--- config.mk ---
export PLATFORM = asap7
export DESIGN_NAME = axi_rd_txn_guard
export DESIGN_NICKNAME = d
export VERILOG_FILES = /design/src/rtl/axi_rd_guard_pkg.sv /design/src/rtl/axi_rd_guard_slot.sv /design/src/rtl/axi_rd_txn_guard.sv
export SDC_FILE = /design/constraint.sdc
export NUM_CORES = 1
export LEC_CHECK = 0
export ABC_AREA = 1
export BUFFER_PORTS_ARGS = -buffer_cell BUFx4_ASAP7_75t_R
export CAP_MARGIN = 30
export CORE_ASPECT_RATIO = 0.7
export CORE_MARGIN = 1.2
export CORE_UTILIZATION = 58
export CORNER = BC
export CTS_CLUSTER_DIAMETER = 5
export DETAILED_ROUTE_END_ITERATION = 12
export HOLD_SLACK_MARGIN = 5.0
export PLACE_DENSITY = 0.83
export RECOVER_POWER = 100
export SETUP_SLACK_MARGIN = 40.0
export SYNTH_ARGS = -nofsm -noshare
export SYNTH_HDL_FRONTEND = slang
export SYNTH_HIERARCHICAL = 1
export SYNTH_MINIMUM_KEEP_SIZE = 0
export SYNTH_SLANG_ARGS = --single-unit
export TNS_END_PERCENT = 5
--- constraint.sdc ---
# times in ps, capacitances in fF
create_clock -name clk_i -period 540 [get_ports clk_i]
set_clock_uncertainty 5 [all_clocks]
set_input_delay 27 -clock clk_i [delete_from_list [all_inputs] [get_ports clk_i]]
set_output_delay 27 -clock clk_i [all_outputs]
set_load 2 [all_outputs]
--- src/rtl/axi_rd_guard_pkg.sv ---
// Shared types and default widths for the AXI read transaction guard.
package axi_rd_guard_pkg;

    localparam int DefNumSlots   = 8;
    localparam int DefIdWidth    = 4;
    localparam int DefCntWidth   = 16;
    localparam int DefOlderWidth = $clog2(DefNumSlots);
    localparam int LenWidth      = 8;

    typedef enum logic [1:0] {
        FREE       = 2'd0,
        WAIT_FIRST = 2'd1,
        STREAM     = 2'd2,
        TIMED_OUT  = 2'd3
    } slot_state_e;

    typedef struct packed {
        slot_state_e                state;
        logic [DefIdWidth-1:0]      id;
        logic [LenWidth-1:0]        beats_left;
        logic [DefOlderWidth-1:0]   older;
        logic [DefCntWidth-1:0]     cnt;
    } slot_t;

endpackage

--- src/rtl/axi_rd_guard_slot.sv ---
// One tracked outstanding read: state, beat count, ID ordering rank and latency counter.
// Optional latency outputs are present when AXI_RD_GUARD_LAT_LOG_EN is defined.
module axi_rd_guard_slot
    import axi_rd_guard_pkg::*;
#(
    parameter int IdWidth    = DefIdWidth,
    parameter int CntWidth   = DefCntWidth,
    parameter int OlderWidth = DefOlderWidth
) (
    input  logic                  clk_i,
    input  logic                  rst_ni,
    input  logic                  enable,
    input  logic                  clear,
    input  logic                  alloc,
    input  logic [IdWidth-1:0]    alloc_id,
    input  logic [LenWidth-1:0]   alloc_len,
    input  logic [OlderWidth-1:0] alloc_older,
    input  logic                  beat,
    input  logic                  last,
    input  logic                  dec_older,
    input  logic [CntWidth-1:0]   budget_first,
    input  logic [CntWidth-1:0]   budget_beat,
    output slot_state_e           state,
    output logic [IdWidth-1:0]    id,
    output logic [OlderWidth-1:0] older,
    output logic                  retire,
    output logic                  timeout,
    output logic                  len_err
`ifdef AXI_RD_GUARD_LAT_LOG_EN
    ,
    output logic                  first_beat,
    output logic [CntWidth-1:0]   cnt_now
`endif
);

    logic [LenWidth-1:0] beats_left;
    logic [CntWidth-1:0] cnt;
    logic [CntWidth-1:0] cnt_inc;
    logic [CntWidth-1:0] budget;
    logic                live;

    always_comb begin
        live    = (state == WAIT_FIRST) || (state == STREAM);
        cnt_inc = (&cnt) ? cnt : cnt + CntWidth'(1);
        budget  = (state == WAIT_FIRST) ? budget_first : budget_beat;
        // Retirement happens even while tracking is disabled.
        retire  = live && beat && (last || (beats_left == '0));
        len_err = live && beat && (last ? (beats_left != '0) : (beats_left == '0));
        timeout = enable && live && !beat && (budget != '0) && (cnt_inc == budget);
    end

`ifdef AXI_RD_GUARD_LAT_LOG_EN
    assign first_beat = enable && (state == WAIT_FIRST) && beat;
    assign cnt_now    = cnt;
`endif

    always_ff @(posedge clk_i or negedge rst_ni) begin
        if (!rst_ni) begin
            state      <= FREE;
            id         <= '0;
            beats_left <= '0;
            older      <= '0;
            cnt        <= '0;
        end else if (clear) begin
            state <= FREE;
            older <= '0;
            cnt   <= '0;
        end else if (alloc) begin
            state      <= WAIT_FIRST;
            id         <= alloc_id;
            beats_left <= alloc_len;
            older      <= alloc_older;
            cnt        <= '0;
        end else begin
            if (dec_older && (older != '0)) begin
                older <= older - OlderWidth'(1);
            end
            if (retire) begin
                state <= FREE;
            end else if (enable && live) begin
                if (beat) begin
                    state      <= STREAM;
                    cnt        <= '0;
                    beats_left <= beats_left - 8'd1;
                end else begin
                    cnt <= cnt_inc;
                    if (timeout) begin
                        state <= TIMED_OUT;
                    end
                end
            end
        end
    end

endmodule

--- src/rtl/axi_rd_txn_guard.sv ---
// Passive AXI read-channel guard: tracks outstanding reads per slot and raises sticky error flags.
// Define AXI_RD_GUARD_LAT_LOG_EN to add the max_lat_o first-beat latency log.
module axi_rd_txn_guard
    import axi_rd_guard_pkg::*;
#(
    parameter int NumSlots     = DefNumSlots,
    parameter int IdWidth      = DefIdWidth,
    parameter int CntWidth     = DefCntWidth,
    parameter int SlotIdxWidth = $clog2(NumSlots)
) (
    input  logic                    clk_i,
    input  logic                    rst_ni,
    input  logic                    enable_i,
    input  logic                    clear_i,
    input  logic                    ar_valid_i,
    input  logic                    ar_ready_i,
    input  logic [IdWidth-1:0]      ar_id_i,
    input  logic [7:0]              ar_len_i,
    input  logic                    r_valid_i,
    input  logic                    r_ready_i,
    input  logic [IdWidth-1:0]      r_id_i,
    input  logic                    r_last_i,
    input  logic [CntWidth-1:0]     budget_first_i,
    input  logic [CntWidth-1:0]     budget_beat_i,
    output logic                    ar_stall_o,
    output logic [SlotIdxWidth:0]   outstanding_o,
    output logic                    timeout_o,
    output logic [IdWidth-1:0]      timeout_id_o,
    output logic                    len_err_o,
    output logic                    unexp_err_o,
    output logic                    ovf_err_o,
    output logic                    irq_o,
    output logic                    rst_req_o
`ifdef AXI_RD_GUARD_LAT_LOG_EN
    ,
    output logic [CntWidth-1:0]     max_lat_o
`endif
);

    logic ar_hs;
    logic r_beat;

    slot_state_e              st   [NumSlots];
    logic [IdWidth-1:0]       sid  [NumSlots];
    logic [SlotIdxWidth-1:0]  sold [NumSlots];
    logic [NumSlots-1:0]      alloc_vec, beat_vec, dec_vec, retire_vec, tout_vec, lerr_vec;

    logic                     full;
    logic                     head_found;
    logic                     unexp;
    logic [SlotIdxWidth-1:0]  free_idx;
    logic [SlotIdxWidth-1:0]  n_same;
    logic [SlotIdxWidth:0]    n_active;
    logic [IdWidth-1:0]       tout_id;

    assign ar_hs  = ar_valid_i && ar_ready_i;
    assign r_beat = r_valid_i && r_ready_i;

    // Head match and free-slot search look only at registered slot state.
    always_comb begin
        full       = 1'b1;
        free_idx   = '0;
        head_found = 1'b0;
        beat_vec   = '0;
        n_active   = '0;
        alloc_vec  = '0;
        for (int i = NumSlots - 1; i >= 0; i--) begin
            if (st[i] == FREE) begin
                full     = 1'b0;
                free_idx = SlotIdxWidth'(i);
            end
        end
        for (int i = 0; i < NumSlots; i++) begin
            if (st[i] != FREE) begin
                n_active = n_active + (SlotIdxWidth + 1)'(1);
            end
            if (!head_found && (st[i] != FREE) && (sid[i] == r_id_i) && (sold[i] == '0)) begin
                head_found  = 1'b1;
                beat_vec[i] = r_beat && (st[i] != TIMED_OUT);
            end
        end
        unexp = r_beat && enable_i && !(|beat_vec);
        if (ar_hs && enable_i && !full) begin
            alloc_vec[free_idx] = 1'b1;
        end
    end

    // A retiring slot is excluded from both the new slot's rank and the decrement.
    always_comb begin
        dec_vec = '0;
        n_same  = '0;
        tout_id = '0;
        for (int i = 0; i < NumSlots; i++) begin
            if ((st[i] != FREE) && (sid[i] == r_id_i) && !retire_vec[i]) begin
                dec_vec[i] = |retire_vec;
            end
            if ((st[i] != FREE) && (sid[i] == ar_id_i) && !retire_vec[i]) begin
                n_same = n_same + SlotIdxWidth'(1);
            end
        end
        for (int i = NumSlots - 1; i >= 0; i--) begin
            if (tout_vec[i]) begin
                tout_id = sid[i];
            end
        end
    end

`ifdef AXI_RD_GUARD_LAT_LOG_EN
    logic [NumSlots-1:0] fb_vec;
    logic [CntWidth-1:0] lat [NumSlots];
    logic [CntWidth-1:0] lat_pick;
`endif

    for (genvar g = 0; g < NumSlots; g++) begin : g_slot
        axi_rd_guard_slot #(
            .IdWidth    (IdWidth),
            .CntWidth   (CntWidth),
            .OlderWidth (SlotIdxWidth)
        ) u_slot (
            .clk_i        (clk_i),
            .rst_ni       (rst_ni),
            .enable       (enable_i),
            .clear        (clear_i),
            .alloc        (alloc_vec[g]),
            .alloc_id     (ar_id_i),
            .alloc_len    (ar_len_i),
            .alloc_older  (n_same),
            .beat         (beat_vec[g]),
            .last         (r_last_i),
            .dec_older    (dec_vec[g]),
            .budget_first (budget_first_i),
            .budget_beat  (budget_beat_i),
            .state        (st[g]),
            .id           (sid[g]),
            .older        (sold[g]),
            .retire       (retire_vec[g]),
            .timeout      (tout_vec[g]),
            .len_err      (lerr_vec[g])
`ifdef AXI_RD_GUARD_LAT_LOG_EN
            ,
            .first_beat   (fb_vec[g]),
            .cnt_now      (lat[g])
`endif
        );
    end

    always_ff @(posedge clk_i or negedge rst_ni) begin
        if (!rst_ni) begin
            timeout_o    <= 1'b0;
            timeout_id_o <= '0;
            len_err_o    <= 1'b0;
            unexp_err_o  <= 1'b0;
            ovf_err_o    <= 1'b0;
        end else if (clear_i) begin
            timeout_o    <= 1'b0;
            timeout_id_o <= '0;
            len_err_o    <= 1'b0;
            unexp_err_o  <= 1'b0;
            ovf_err_o    <= 1'b0;
        end else begin
            if (|lerr_vec)                  len_err_o   <= 1'b1;
            if (unexp)                      unexp_err_o <= 1'b1;
            if (ar_hs && enable_i && full)  ovf_err_o   <= 1'b1;
            if (!timeout_o && (|tout_vec)) begin
                timeout_o    <= 1'b1;
                timeout_id_o <= tout_id;
            end
        end
    end

`ifdef AXI_RD_GUARD_LAT_LOG_EN
    always_comb begin
        lat_pick = '0;
        for (int i = 0; i < NumSlots; i++) begin
            if (fb_vec[i] && (lat[i] > lat_pick)) begin
                lat_pick = lat[i];
            end
        end
    end

    always_ff @(posedge clk_i or negedge rst_ni) begin
        if (!rst_ni) begin
            max_lat_o <= '0;
        end else if (clear_i) begin
            max_lat_o <= '0;
        end else if ((|fb_vec) && (lat_pick > max_lat_o)) begin
            max_lat_o <= lat_pick;
        end
    end
`endif

    assign ar_stall_o    = full;
    assign outstanding_o = n_active;
    assign irq_o         = timeout_o || len_err_o || unexp_err_o || ovf_err_o;
    assign rst_req_o     = timeout_o;

endmodule

; Yosys cells after proc, flatten, opt, wreduce, memory -nomap -nowiden
; Index checks and enable logic that the tools add are counted.
[op_classes]
add_sub_neg = 38
n_mul = 0
div_mod_pow = 0
order_cmp = 2
n_eq_ne = 64
shift = 0
n_mux = 244
bitwise_logic = 1
n_reduce_logical = 332
[ops]
columns = op, n
row1 = 2-to-1 mux 16 bit, 56
row2 = 2-to-1 mux 8 bit, 33
row3 = logical AND 1 bit, 135
row4 = adder 16 x 1 -> 16 bit (second input constant), 8
row5 = == test 16 bit, 8
row6 = AND reduction 16 bit, 8
row7 = nonzero test 16 bit, 8
row8 = 2-to-1 mux 3 bit, 39
row9 = 2-to-1 mux 2 bit, 48
row10 = nonzero test 3 bit, 24
row11 = 2-to-1 mux 4 bit, 17
row12 = == test 4 bit, 16
row13 = logical NOT 8 bit, 8
row14 = nonzero test 8 bit, 8
row15 = subtractor 8 x 1 -> 8 bit (second input constant), 8
row16 = nonzero test 2 bit, 28
row17 = 2-to-1 mux 1 bit, 50
row18 = AND reduction 2 bit, 24
row19 = nonzero test 5 bit, 8
row20 = != test 2 bit (second input constant), 16
row21 = AND reduction 4 bit, 8
row22 = nonzero test 4 bit, 8
row23 = OR reduction 8 bit, 4
row24 = adder 4 x 1 -> 4 bit (second input constant), 7
row25 = 13 further kinds, 104
[totals]
reg_bits = 272
latchBits = 0
ramBits = 0
rom_bits = 0
in_bits = 57
memories = 0

; Logic depth before layout (Yosys ltp)
; Gate-level depths: netlist of run 1.
[logic_depth]
depth_word = 53
ltp_mapped = 31
mapped_depth_nobuf = 29

; Modules after synthesis
; The synthesis of run 1 kept the hierarchy.
[by_module_without_submodules]
columns = mod, n_inst, cells_each, area_per_inst_um2
row1 = axi_rd_guard_slot, 8, 427, 49.266
row2 = axi_rd_txn_guard, 1, 411, 46.306

; Worst setup path after synthesis of run 1
; No wires, ideal clock.
[synth_timing]
path_type = register to register
startpoint = register g_slot[1].u_slot.state[1]
endpoint = register g_slot[0].u_slot.older[1]
setup_time_ps = 14.8
t_arrival_ps = 528.1
path_slack_ps = -8.0
stages_incl_launch_ff = 30
path_cell_list = DFFASRHQNx1 -> BUFx4f -> INVx1 -> BUFx6f -> NOR2x1 -> AO21x1 -> AO21x1 -> NOR2x1 -> NAND2x1 -> NAND2x1 -> INVx1 -> NAND2x1 -> INVx1 -> NAND2x1 -> INVx1 -> INVx1 -> AO21x2 -> NOR2x1 -> INVx1 -> OA211x2 -> NAND3x1 -> INVx1 -> OAI21x1 -> AOI21x1 -> NOR2x2 -> FAx1 -> AND2x2 -> XNOR2x1 -> AO32x1 -> AO22x1
[synth_between]
word_cells_on_any_way = 107
classes_between = add/sub: 6 / order compare: 2 / eq/ne: 3 / mux: 30 / reduce/logical: 66
[synth_lines]
columns = item, line_no
row1 = "start, declared", axi_rd_guard_slot.sv:23  ; output slot_state_e state,
row2 = "start signal, assigned", axi_rd_guard_slot.sv:59  ; state <= FREE;
row3 = "start signal, assigned", axi_rd_guard_slot.sv:65  ; state <= FREE;
row4 = "start signal, assigned", axi_rd_guard_slot.sv:69  ; state <= WAIT_FIRST;
row5 = nonzero test 2 bit *, axi_rd_txn_guard.sv:77  ; if (!head_found && (st[i] != FREE) && (sid[i] == r_id_i) && (sold[i] == '0)) begin
row6 = logical AND 1 bit * (3 in series), axi_rd_txn_guard.sv:77
row7 = 2-to-1 mux 1 bit *, axi_rd_txn_guard.sv:77
row8 = logical NOT 1 bit, axi_rd_txn_guard.sv:77
row9 = logical AND 1 bit (3 in series), axi_rd_txn_guard.sv:77
row10 = 2-to-1 mux 1 bit *, axi_rd_txn_guard.sv:77
row11 = logical NOT 1 bit *, axi_rd_txn_guard.sv:77
row12 = logical AND 1 bit * (3 in series), axi_rd_txn_guard.sv:77
row13 = (+1 left out), --
row14 = named net beat_vec[3], axi_rd_txn_guard.sv:46  ; logic [NumSlots-1:0] alloc_vec, beat_vec, dec_vec, retire_vec, tout_vec, lerr_vec;
row15 = (+2 left out), --
row16 = named net retire_vec[3], axi_rd_txn_guard.sv:46
row17 = (+6 left out), --
row18 = 2-to-1 mux 3 bit *, axi_rd_txn_guard.sv:97  ; if ((st[i] != FREE) && (sid[i] == ar_id_i) && !retire_vec[i]) begin
row19 = adder 3 x 1 -> 3 bit, axi_rd_txn_guard.sv:98  ; n_same = n_same + SlotIdxWidth'(1);
row20 = 2-to-1 mux 3 bit *, axi_rd_txn_guard.sv:97
row21 = adder 3 x 1 -> 3 bit, axi_rd_txn_guard.sv:98
row22 = 2-to-1 mux 3 bit *, axi_rd_txn_guard.sv:97
row23 = named net n_same[1], axi_rd_txn_guard.sv:52  ; logic [SlotIdxWidth-1:0] n_same;
row24 = 2-to-1 mux 3 bit *, axi_rd_guard_slot.sv:68  ; end else if (alloc) begin
row25 = 2-to-1 mux 3 bit *, axi_rd_guard_slot.sv:64  ; end else if (clear) begin
row26 = "end signal, assigned", axi_rd_guard_slot.sv:72  ; older <= alloc_older;
row27 = "end signal, assigned", axi_rd_guard_slot.sv:76  ; older <= older - OlderWidth'(1);
row28 = "end, declared", axi_rd_guard_slot.sv:25  ; output logic [OlderWidth-1:0] older,
; Mark *: on every way through the listed nets, which the timed path passes. The rest lies on a longest branch.
; A chain may end at the register's enable or synchronous reset.

; Worst setup path after layout of run 1
[layout_timing]
startpoint = register g_slot[1].u_slot.cnt[2]
endpoint = register timeout_id_o[2]
[layout_between]
elab_chain_len = 8
word_cells_on_any_way = 12
classes_between = add/sub: 1 / eq/ne: 1 / mux: 5 / reduce/logical: 5
[layout_rtl]
columns = item, line_no
row1 = "start, declared", axi_rd_guard_slot.sv:37  ; logic [CntWidth-1:0] cnt;
row2 = "start signal, assigned", axi_rd_guard_slot.sv:86  ; cnt <= cnt_inc;
row3 = adder 16 x 1 -> 16 bit or AND reduction 16 bit (tied branches), axi_rd_guard_slot.sv:44  ; cnt_inc = (&cnt) ? cnt : cnt + CntWidth'(1);
row4 = 2-to-1 mux 16 bit *, axi_rd_guard_slot.sv:44
row5 = == test 16 bit *, axi_rd_guard_slot.sv:49  ; timeout = enable && live && !beat && (budget != '0) && (cnt_inc == budget);
row6 = logical AND 1 bit *, axi_rd_guard_slot.sv:49
row7 = named net tout_vec[1], axi_rd_txn_guard.sv:46
row8 = 2-to-1 mux 4 bit (2 in series), axi_rd_txn_guard.sv:102  ; if (tout_vec[i]) begin
row9 = 2-to-1 mux 4 bit, axi_rd_txn_guard.sv:164  ; if (!timeout_o && (|tout_vec)) begin
row10 = 2-to-1 mux 4 bit, axi_rd_txn_guard.sv:154  ; end else if (clear_i) begin
row11 = "end signal, assigned", axi_rd_txn_guard.sv:166  ; timeout_id_o <= tout_id;
row12 = "end, declared", axi_rd_txn_guard.sv:28  ; output logic [IdWidth-1:0] timeout_id_o,
; Mark *: on every way through the listed nets, which the timed path passes. The rest lies on a longest branch. The select of a mux whose other input is x is not followed.

==> results by group, run 1 <==
Outcome
  • Status: finished, violations left
  • Failing checks: slew limit

Synth
  • YS warnings: 40
  • Ys async rst share: 1.00
  • Mean Syn Cell Area: 0.115 um2
  • Synth Flop Type: DFFASRHQNx1
  • Unique masters post-synth: 45
  • Cells after Synth: 3827
  • Synth area leaders: DFFASRHQNx1, NOR2x1, NAND2x1
  • Post-synth top area cell: DFFASRHQNx1
  • Register bit total from synthesis: 272
  • Syn Std Cell Area: 440 um2
  • Synth top area share: 0.234
  • Sequential-to-total area share from yosys stat: 0.234

Layout
  • Antenna Cells: 0
  • Nets: 4262
  • Fin cells: 4446
  • Area delta synth->final: 9.13%
  • Filler cell count: 3777
  • Layout cell share with drive strength beyond 1: 0.174

Drt
  • Detailed Route WL: 10800 um
  • Top Metal Used: M7
  • Routed Antenna Nets: 0
  • M4 routed WL: 2190 um
  • M2 wire length: 3680 um
  • Vias per std cell: 7.77
  • DRC: 0
  • Drt pass-1 iters: 4
  • Vias: 34.5k
  • 1st-iter DRT viols: 821
  • M3 routed WL: 4700 um
  • Routed len/inst: 2.44 um

STA
  • Setup_tns: 0 ps
  • Final worst path period share: 0.951
  • Setup violators final: 0
  • F_max: 1.95 GHz
  • Slew of the pin with the lowest slew margin: 366 ps
  • Final Max Tran Viols: 75
  • Final Critical Period: 513 ps
  • RSZ-0062 raised after global routing: yes
  • Final hold viol count: 0
  • Relative slew slack: -0.145

Critical path
  • Crit path max fanout: 13
  • Most common cell on crit path: NOR2x1
  • Crit path required time: 600 ps
  • Crit-path slowest cell: NAND2x1
  • Worst path cell trace: NOR2x1 -> NAND2x2 -> NOR2x2 -> NAND2x1 -> OAI21x1 -> XOR2x2 -> NOR2x1 -> NAND2x1 -> NOR2x1 -> NAND2x1 -> NOR2x1 -> OR4x1 -> OR5x1 -> NAND2x1 -> NOR2x1 -> OA21x2 -> AO32x1
  • CP endpoint kind: register
  • Critical path startpoint category: register
  • Crit path largest cell delay: 73 ps
  • WP data arrival: 573 ps
  • Critical path type: register to register

GRT
  • GRT Total Usage: 0.142
  • Largest net degree at the start of global routing: 91
  • Vias in the first global route: 29.0k
  • GRT overflow: 0
  • Global-route wire length before repair: 16200 um

Place
  • Post-detail-place hpwl: 8090 um
  • Port Buf Inserts: 71
  • Cells after DPL: 4273
  • Final RePlAce weighted congestion: 0.651

CTS
  • H-tree depth: 2
  • Skew-Pair Late Insertion Delay: 77 ps
  • CTS Buf Count: 42
  • CTS tree: built
  • Clk sinks: 272
  • CTS root buffer: BUFx8
  • Max Root-Sink Buffers: 3
  • Reg clk slew, reported paths: 9 ps

Die
  • Die X-Extent: 35.3 um
  • Die Y-Extent: 25.5 um
  • Row Count: 84
  • Initial core utilization: 0.591
  • CORE AREA: 746 um2
  • Num ports: 72
  • Die footprint: 899 um2

Power
  • Pwr Density: 8170 nW/um2
  • Power Total: 3930 uW
  • Lkg Pwr: 0.284 uW
  • Max VDD drop: 4.78 mV

Run
  • Max_cap viols: 0

Hold path
  • Hold WC Path Type: input port to register
registers in the layout, summed over array words and instances (netlist names):
name and flops:
g_slot.u_slot/cnt 128, g_slot.u_slot/beats_left 64, g_slot.u_slot/id 32, g_slot.u_slot/older 24, g_slot.u_slot/state 16, timeout_id_o 4
len_err_o 1, ovf_err_o 1, rst_req_o 1, unexp_err_o 1
path summary, 6_finish.rpt:
| kind | startpoint | to | slack (ps) | cells past startpoint |
|---|---|---|---|---|
| max | g_slot[1].u_slot/cnt[2]$_DFFE_PN0P_ | timeout_id_o[2]$_DFFE_PN0P_ | 27 | 17 |
| min | clear_i | unexp_err_o$_DFFE_PN0P_ | 11 | 4 |
| max reg2reg | g_slot[1].u_slot/cnt[2]$_DFFE_PN0P_ | timeout_id_o[2]$_DFFE_PN0P_ | 27 | 17 |
| min reg2reg | unexp_err_o$_DFFE_PN0P_ | unexp_err_o$_DFFE_PN0P_ | 36 | 1 |
| max in group asynchronous | rst_ni | g_slot[1].u_slot/beats_left[2]$_DFFE_PN0P_ | 363 | 6 |
| min in group asynchronous | rst_ni | g_slot[6].u_slot/cnt[6]$_DFFE_PN0P_ | 26 | 5 |
power breakdown:
group	switching (uW)	internal [uW]
Clock	471	754
Combinational	1050	796
Sequential	136	726
Total	1650	2270
final cells by class:
| cell class | count | area [um2] | share of cell area |
|---|---|---|---|
| clock buffers | 50 | 13.7 | 0.0286 |
| tie cells | 272 | 11.9 | 0.0248 |
| flip-flops and latches | 272 | 103 | 0.215 |
| repair buffers | 200 | 17.9 | 0.0373 |
| inverters | 591 | 26.7 | 0.0556 |
| well taps | 211 | 6.15 | 0.0128 |
| clock inverters | 28 | 4.80 | 0.00998 |
| multi-input cells | 2822 | 296 | 0.617 |
repair_timing:
action | 4_1_cts | 5_1_grt
endpoints found under the hold margin | 172 | 0
pin swaps | 21 | 31
gates cloned | 0 | 0
hold buffers | 36 | 0
gates resized for setup | 17 | 14
setup buffers | 24 | 35
endpoints found under the setup margin | 24 | 31
cell usage in the layout, fill, tap and decap left out, drive strengths merged, types with 4 or more instances in the layout:
cell type | Yosys | layout
OR2 | 9 | 9
AO22 | 16 | 16
NOR3 | 40 | 40
NAND2 | 586 | 586
FA | 4 | 4
BUF | 133 | 250
TIEHI | 9 | 272
CKINVDC | 0 | 9
INV | 591 | 610
AO32 | 24 | 24
OA21 | 60 | 60
AOI22 | 8 | 8
NOR2 | 648 | 648
AOI21 | 190 | 190
OA211 | 4 | 4
OAI21 | 300 | 300
AO21 | 325 | 325
AOI211 | 16 | 16
NAND3 | 103 | 103
OR5 | 5 | 5
XOR2 | 85 | 85
AND3 | 158 | 158
AND4 | 4 | 4
OR4 | 19 | 19
AO221 | 4 | 4
AND2 | 118 | 118
XNOR2 | 81 | 81
OAI22 | 12 | 12
DFFASRHQN | 272 | 272
worst max-delay path, delay by kind of cell (launching register included):
family | cells | cell delay [ps]
simple gates | 13 | 326
compound gates | 3 | 77
flops | 1 | 53
xor+xnor | 1 | 31
logic make-up after synthesis:
group                      share of synthesized area
and+or+nand+nor                                0.372
AOI/OAI and AO/OA                              0.235
buffers and inverters                         0.0942
DFF                                            0.234
xor gates and xnor gates                      0.0615
other                                       0.000894
adders and majority gates                    0.00215
synthesized netlist by cell type (9+ instances only):
| library cell | instances |
|---|---|
| INVx2 | 17 |
| NAND3x1 | 100 |
| INVx3 | 10 |
| OR2x2 | 9 |
| XNOR2x1 | 25 |
| AO21x1 | 317 |
| AND3x1 | 158 |
| OA21x2 | 60 |
| NAND2x2 | 35 |
| OR4x1 | 19 |
| DFFASRHQNx1 | 272 |
| BUFx2 | 33 |
| AOI211x1 | 16 |
| BUFx6f | 36 |
| OAI22x1 | 12 |
| XOR2x2 | 78 |
| AND2x2 | 110 |
| NOR2x2 | 35 |
| AO22x1 | 16 |
| BUFx3 | 40 |
| XNOR2x2 | 56 |
| OAI21x1 | 300 |
| AOI21x1 | 190 |
| AO32x1 | 24 |
| INVx1 | 564 |
| TIEHIx1 | 9 |
| NOR2x1 | 613 |
| NAND2x1 | 551 |
| NOR3x1 | 40 |
layer usage:
metal | GRT usage | vias to the layer above
M1 | - | 12600
M2 | 0.363 | 18300
M3 | 0.251 | 3255
M4 | 0.0650 | 304
M5 | 0.0213 | 20
M6 | 0.000138 | 2
M7 | 0.000938 | -
through the flow:
step	hold slack, ps	cell area, um2	worst slack [ps]	util
global placement	35.1	454	9.77	0.609
CTS	6.56	478	40.3	0.641
finish	10.8	481	26.6	0.644
floorplan	5.10	453	34.0	-
detailed placement	35.5	454	0.272	0.609
global route	8.26	481	14.2	0.644
Note: power is estimated with default switching activity, not from simulation.
==> run 2, diff against run 1 <==
--- a/config.mk
+++ b/config.mk
@@ -8,7 +8,6 @@
 export ABC_AREA = 1
 export BUFFER_PORTS_ARGS = -buffer_cell BUFx4_ASAP7_75t_R
 export CAP_MARGIN = 30
-export CORE_ASPECT_RATIO = 0.7
 export CORE_MARGIN = 1.2
 export CORE_UTILIZATION = 58
 export CORNER = BC
==> results by group, run 2 (synthesis results as in run 1) <==
STA
  • Final Critical Period: 519 ps
  • RSZ-0062 raised after global routing: yes
  • Final Max Tran Viols: 16
  • F_max: 1.93 GHz
  • Setup_tns: 0 ps
  • Slew of the pin with the lowest slew margin: 326 ps
  • Final worst path period share: 0.961
  • Final hold viol count: 0
  • Relative slew slack: -0.0173
  • Setup violators final: 0

Drt
  • DRC: 0
  • Detailed Route WL: 10400 um
  • Routed Antenna Nets: 0
  • Drt pass-1 iters: 4
  • Routed len/inst: 2.31 um
  • Vias per std cell: 7.50
  • Vias: 33.7k
  • 1st-iter DRT viols: 683

Critical path
  • Critical path startpoint category: register
  • WP data arrival: 579 ps
  • Crit path required time: 600 ps
  • Most common cell on crit path: NOR2x2
  • Crit-path slowest cell: FAx1
  • Crit path max fanout: 8
  • Crit path largest cell delay: 43 ps
  • CP endpoint kind: register
  • Critical path type: register to register

Power
  • Sw frac: 0.403
  • Net Sw Power: 1690 uW
  • Comb pwr share: 0.432
  • Lkg Pwr: 0.286 uW
  • Part of the power in registers: 0.206
  • Power Total: 4180 uW
  • Pint: 2490 uW
  • Clk network pwr share: 0.362
  • Pwr Density: 8620 nW/um2
  • Max VDD drop: 5.49 mV

Layout
  • Reg with most FFs: g_slot.u_slot/cnt
  • Most common cell after layout, fill and taps aside: NOR2x1
  • Area delta synth->final: 10.2%
  • Most frequent cells in the layout: NOR2x1, INVx1, NAND2x1
  • Max FFs per register: 128
  • Nets: 4259
  • Largest regs: g_slot.u_slot/cnt: 128 flops, g_slot.u_slot/beats_left: 64 flops, g_slot.u_slot/id: 32 flops
  • Antenna Cells: 0
  • Layout cell share with drive strength beyond 1: 0.174

CTS
  • CTS tree: built
  • Skew-Pair Late Insertion Delay: 81 ps
  • CTS root buffer: BUFx8
  • Max Root-Sink Buffers: 3
  • Reg clk slew, reported paths: 10 ps
  • H-tree depth: 2
  • CTS Buf Count: 52
  • Clk sinks: 272

Die
  • Initial core utilization: 0.588
  • Die footprint: 897 um2
  • Num ports: 72
  • Die Y-Extent: 30.0 um
  • Die X-Extent: 30.0 um
  • Row Count: 101
  • CORE AREA: 750 um2

Hold path
  • Hold WC Path Type: input port to register

Place
  • Final RePlAce weighted congestion: 0.641
  • Post-detail-place hpwl: 7720 um
  • Port Buf Inserts: 71

Outcome
  • Status: finished, violations left
  • Failing checks: slew limit

GRT
  • Vias in the first global route: 29.9k
  • Global-route wire length before repair: 15900 um
  • GRT overflow: 0
  • Largest net degree at the start of global routing: 83
  • GRT Total Usage: 0.137

Run
  • Max_cap viols: 0
[run 2: worst max-delay path: cells and delay by family, from the launching register on]
family          cells  cell delay [ps]
flops               1               42
buf+inv             4               42
simple gates       12              186
fa+ha+maj           1               43
compound gates      7              127
xor+xnor            2               53
[run 2: final timing paths]
path | slack [ps] | to | cells after the start | from
worst max-delay path | 21 | g_slot[2].u_slot/older[1]$_DFFE_PN0P_ | 26 | g_slot[0].u_slot/id[3]$_DFFE_PN0P_
worst min-delay path | 10 | g_slot[5].u_slot/beats_left[6]$_DFFE_PN0P_ | 5 | ar_len_i[6]
worst max register to register | 21 | g_slot[2].u_slot/older[1]$_DFFE_PN0P_ | 26 | g_slot[0].u_slot/id[3]$_DFFE_PN0P_
worst min register to register | 37 | unexp_err_o$_DFFE_PN0P_ | 1 | unexp_err_o$_DFFE_PN0P_
max in group asynchronous | 358 | g_slot[2].u_slot/cnt[13]$_DFFE_PN0P_ | 7 | rst_ni
min in group asynchronous | 40 | len_err_o$_DFFE_PN0P_ | 6 | rst_ni
[run 2: through the flow]
step | instance area (um2) | util | cells | hold WS [ps] | setup WS [ps]
4_1_cts | 485 | 0.647 | 4486 | 5.70 | 40.1
3_3_place_gp | 455 | 0.607 | 4314 | 35.0 | 16.7
2_1_floorplan | 453 | - | 4090 | 5.10 | 34.0
6_report | 485 | 0.648 | 4495 | 9.54 | 21.2
3_5_place_dp | 455 | 0.607 | 4314 | 35.8 | 7.77
5_1_grt | 485 | 0.648 | 4495 | 9.18 | 8.85
[run 2: routing by layer]
| layer | wire (um) | share of wire | global-route usage | up-vias |
|---|---|---|---|---|
| M1 | - | - | - | 12600 |
| M2 | 3340 | 0.32 | 0.322 | 18100 |
| M3 | 4990 | 0.48 | 0.275 | 2618 |
| M4 | 1670 | 0.16 | 0.0476 | 303 |
| M5 | 319 | 0.031 | 0.0278 | 36 |
| M6 | 52 | 0.0050 | 0 | 0 |
| M7 | 0 | 0 | 0 | - |
[run 2: what timing repair did]
item                                   4_1_cts  5_1_grt
setup buffers                               28        8
pin swaps                                   35       20
hold buffers                                46        1
endpoints found under the hold margin      184        1
setup endpoints to repair                   28       28
[run 2: cell type report]
class	instances	area, um2
repair buffers	187	16.5
clock buffers	61	17.8
well taps	253	7.38
inverters	591	26.6
clock inverters	37	5.85
tie cells	272	11.9
fillers	3848	264
multi-input cells	2822	296
flip-flops and latches	272	103
[run 2: power groups by stage]
stage	sequential, uW	combinational (uW)	clock, uW
floorplan	848	1550	0
global placement	863	1730	0
detailed placement	865	1740	0
CTS	856	1790	1520
global route	867	1870	1550
finish	860	1810	1520
==> run 3, diff against run 2 <==
--- a/config.mk
+++ b/config.mk
@@ -9,12 +9,12 @@
 export BUFFER_PORTS_ARGS = -buffer_cell BUFx4_ASAP7_75t_R
 export CAP_MARGIN = 30
 export CORE_MARGIN = 1.2
-export CORE_UTILIZATION = 58
+export CORE_UTILIZATION = 60
 export CORNER = BC
 export CTS_CLUSTER_DIAMETER = 5
 export DETAILED_ROUTE_END_ITERATION = 12
 export HOLD_SLACK_MARGIN = 5.0
-export PLACE_DENSITY = 0.83
+export PLACE_DENSITY = 0.82
 export RECOVER_POWER = 100
 export SETUP_SLACK_MARGIN = 40.0
 export SYNTH_ARGS = -nofsm -noshare
==> constraint.sdc (replaced) <==
# times in ps, capacitances in fF
create_clock -name clk_i -period 550 [get_ports clk_i]
set_clock_uncertainty 5 [all_clocks]
set_input_delay 27.5 -clock clk_i [delete_from_list [all_inputs] [get_ports clk_i]]
set_output_delay 27.5 -clock clk_i [all_outputs]
set_load 2 [all_outputs]
==> results by group, run 3 (synthesis results as in run 1) <==
Outcome
  • Status: completed

Power
  • Sw frac: 0.393
  • Lkg Pwr: 0.291 uW
  • Max VDD drop: 4.48 mV
  • Pint: 2560 uW
  • Pwr Density: 8610 nW/um2
  • Part of the power in registers: 0.200
  • Power Total: 4210 uW
  • Comb pwr share: 0.424
  • Net Sw Power: 1650 uW
  • Clk network pwr share: 0.375

Place
  • Final RePlAce weighted congestion: 0.633
  • Post-detail-place hpwl: 7680 um
  • Port Buf Inserts: 71
  • Cells after DPL: 4317

GRT
  • GRT overflow: 0
  • Vias in the first global route: 29.6k
  • Largest net degree at the start of global routing: 74
  • GRT Total Usage: 0.139
  • Global-route wire length before repair: 15600 um

CTS
  • CTS tree: built
  • Reg clk slew, reported paths: 9 ps
  • CTS root buffer: BUFx8
  • H-tree depth: 2
  • Clk sinks: 272
  • Skew-Pair Late Insertion Delay: 83 ps
  • Max Root-Sink Buffers: 3
  • CTS Buf Count: 53

STA
  • Relative slew slack: 0.0751
  • Final Critical Period: 519 ps
  • Final hold viol count: 0
  • Setup_tns: 0 ps
  • Final Max Tran Viols: 0
  • F_max: 1.93 GHz
  • Final worst path period share: 0.944
  • Slew of the pin with the lowest slew margin: 296 ps
  • Setup violators final: 0
  • RSZ-0062 raised after global routing: no

Layout
  • Antenna Cells: 0
  • Filler cell count: 3813
  • Fin cells: 4524
  • Reg with most FFs: g_slot.u_slot/cnt
  • Layout cell share with drive strength beyond 1: 0.180
  • Most frequent cells in the layout: NOR2x1, INVx1, NAND2x1
  • Area delta synth->final: 11.0%
  • Largest regs: g_slot.u_slot/cnt: 128 flops, g_slot.u_slot/beats_left: 64 flops, g_slot.u_slot/id: 32 flops
  • Max FFs per register: 128
  • Most common cell after layout, fill and taps aside: NOR2x1
  • Nets: 4293

Die
  • Die Y-Extent: 29.5 um
  • Row Count: 99
  • Num ports: 72
  • Die X-Extent: 29.5 um
  • Die footprint: 870 um2
  • Initial core utilization: 0.610
  • CORE AREA: 722 um2

Drt
  • Detailed Route WL: 10300 um
  • M3 routed WL: 4930 um
  • Routed len/inst: 2.27 um
  • M2 wire length: 3390 um
  • 1st-iter DRT viols: 725
  • DRC: 0
  • M4 routed WL: 1600 um
  • Vias per std cell: 7.44
  • Vias: 33.7k
  • Drt pass-1 iters: 6
  • Routed Antenna Nets: 0

Hold path
  • Hold WC Path Type: input port to register

Run
  • Max_cap viols: 0

Critical path
  • Crit path required time: 604 ps
  • Critical path startpoint category: register
  • Crit path max fanout: 8
  • Critical path type: register to register
  • WP data arrival: 573 ps
  • CP endpoint kind: register
==> run 3: cell count changes in the layout (fill, tap and decap cells not counted), moves of 2 or more <==
cell,delta
BUFx2,+10
BUFx3,+21
CKINVDCx5p33,-3
INVx1,-3
NOR2x2,-2
BUFx12,+6
INVx5,-4
BUFx8,+4
NOR2x1,+2
CKINVDCx6p67,-2
==> run 3: stage by stage <==
stage | util | hold WS, ps | cell area (um2) | worst slack (ps)
after CTS | 0.673 | 5.26 | 485 | 41.9
final | 0.677 | 9.97 | 489 | 30.7
after detailed placement | 0.631 | 37.4 | 456 | 19.9
after global routing | 0.677 | 7.16 | 489 | 19.7
after floorplan | - | 5.60 | 453 | 40.2
after global placement | 0.631 | 36.6 | 456 | 29.6
==> run 3: worst max-delay path, cell delays in order (launching register included) <==
cell	delay (ps)
DFFASRHQNx1	43
INVx1	15
XOR2x2	22
NOR2x1	8
AND3x1	24
NAND2x1	13
AO21x1	24
NOR2x2	11
INVx1	15
AO21x1	25
NOR2x1	13
INVx1	12
OAI21x1	8
NOR2x1	21
NAND3x2	27
NAND2x2	15
AOI21x1	14
OAI21x1	13
AOI21x1	18
NOR2x2	15
FAx1	38
AND2x2	26
XNOR2x1	25
AO32x1	26
AO22x1	18
==> run 3: worst paths after layout <==
kind                                                startpoint                                         end  slack, ps  depth (start not counted)
max reg2reg                 g_slot[0].u_slot/id[3]$_DFFE_PN0P_       g_slot[5].u_slot/older[1]$_DFFE_PN0P_         31                         24
min                                                 ar_id_i[3]          g_slot[6].u_slot/id[3]$_DFFE_PN0P_         10                          4
max in group asynchronous                               rst_ni  g_slot[3].u_slot/beats_left[4]$_DFFE_PN0P_        365                          9
min reg2reg                g_slot[1].u_slot/cnt[2]$_DFFE_PN0P_         g_slot[1].u_slot/cnt[2]$_DFFE_PN0P_         37                          1
max                         g_slot[0].u_slot/id[3]$_DFFE_PN0P_       g_slot[5].u_slot/older[1]$_DFFE_PN0P_         31                         24
min in group asynchronous                               rst_ni         g_slot[0].u_slot/cnt[8]$_DFFE_PN0P_         17                          7
==> run 3: per-layer routing <==
| metal | track usage | part of all wire | up-vias |
|---|---|---|---|
| M5 | 0.0290 | 0.032 | 16 |
| M7 | 0 | 0 | - |
| M2 | 0.336 | 0.33 | 18100 |
| M6 | 0 | 0.0012 | 0 |
| M4 | 0.0399 | 0.16 | 251 |
| M1 | - | - | 12700 |
| M3 | 0.276 | 0.48 | 2587 |
==> run 3: layout make-up <==
cell class | instances | area (um2) | share of cell area
Sequential cell | 272 | 103 | 0.211
Inverter | 591 | 26.6 | 0.0545
Clock inverter | 29 | 4.99 | 0.0102
Tie cell | 272 | 11.9 | 0.0243
Tap cell | 248 | 7.23 | 0.0148
Timing Repair Buffer | 220 | 19.3 | 0.0395
Clock buffer | 70 | 19.6 | 0.0401
Multi-Input combinational cell | 2822 | 296 | 0.606
==> run 3: power groups by stage <==
stage | Clock (uW) | Sequential (uW) | Combinational, uW
finish | 1580 | 844 | 1790
global route | 1620 | 851 | 1850
CTS | 1580 | 843 | 1740
detailed placement | 0 | 849 | 1710
global placement | 0 | 847 | 1690
floorplan | 0 | 833 | 1520
==> run 3: what timing repair did <==
action / 4_1_cts / 5_1_grt
setup buffers: 16 / 39
endpoints found under the setup margin: 24 / 24
resized for setup: 9 / 19
endpoints found under the hold margin: 194 / 8
hold buffers: 49 / 2
pin swaps: 24 / 29
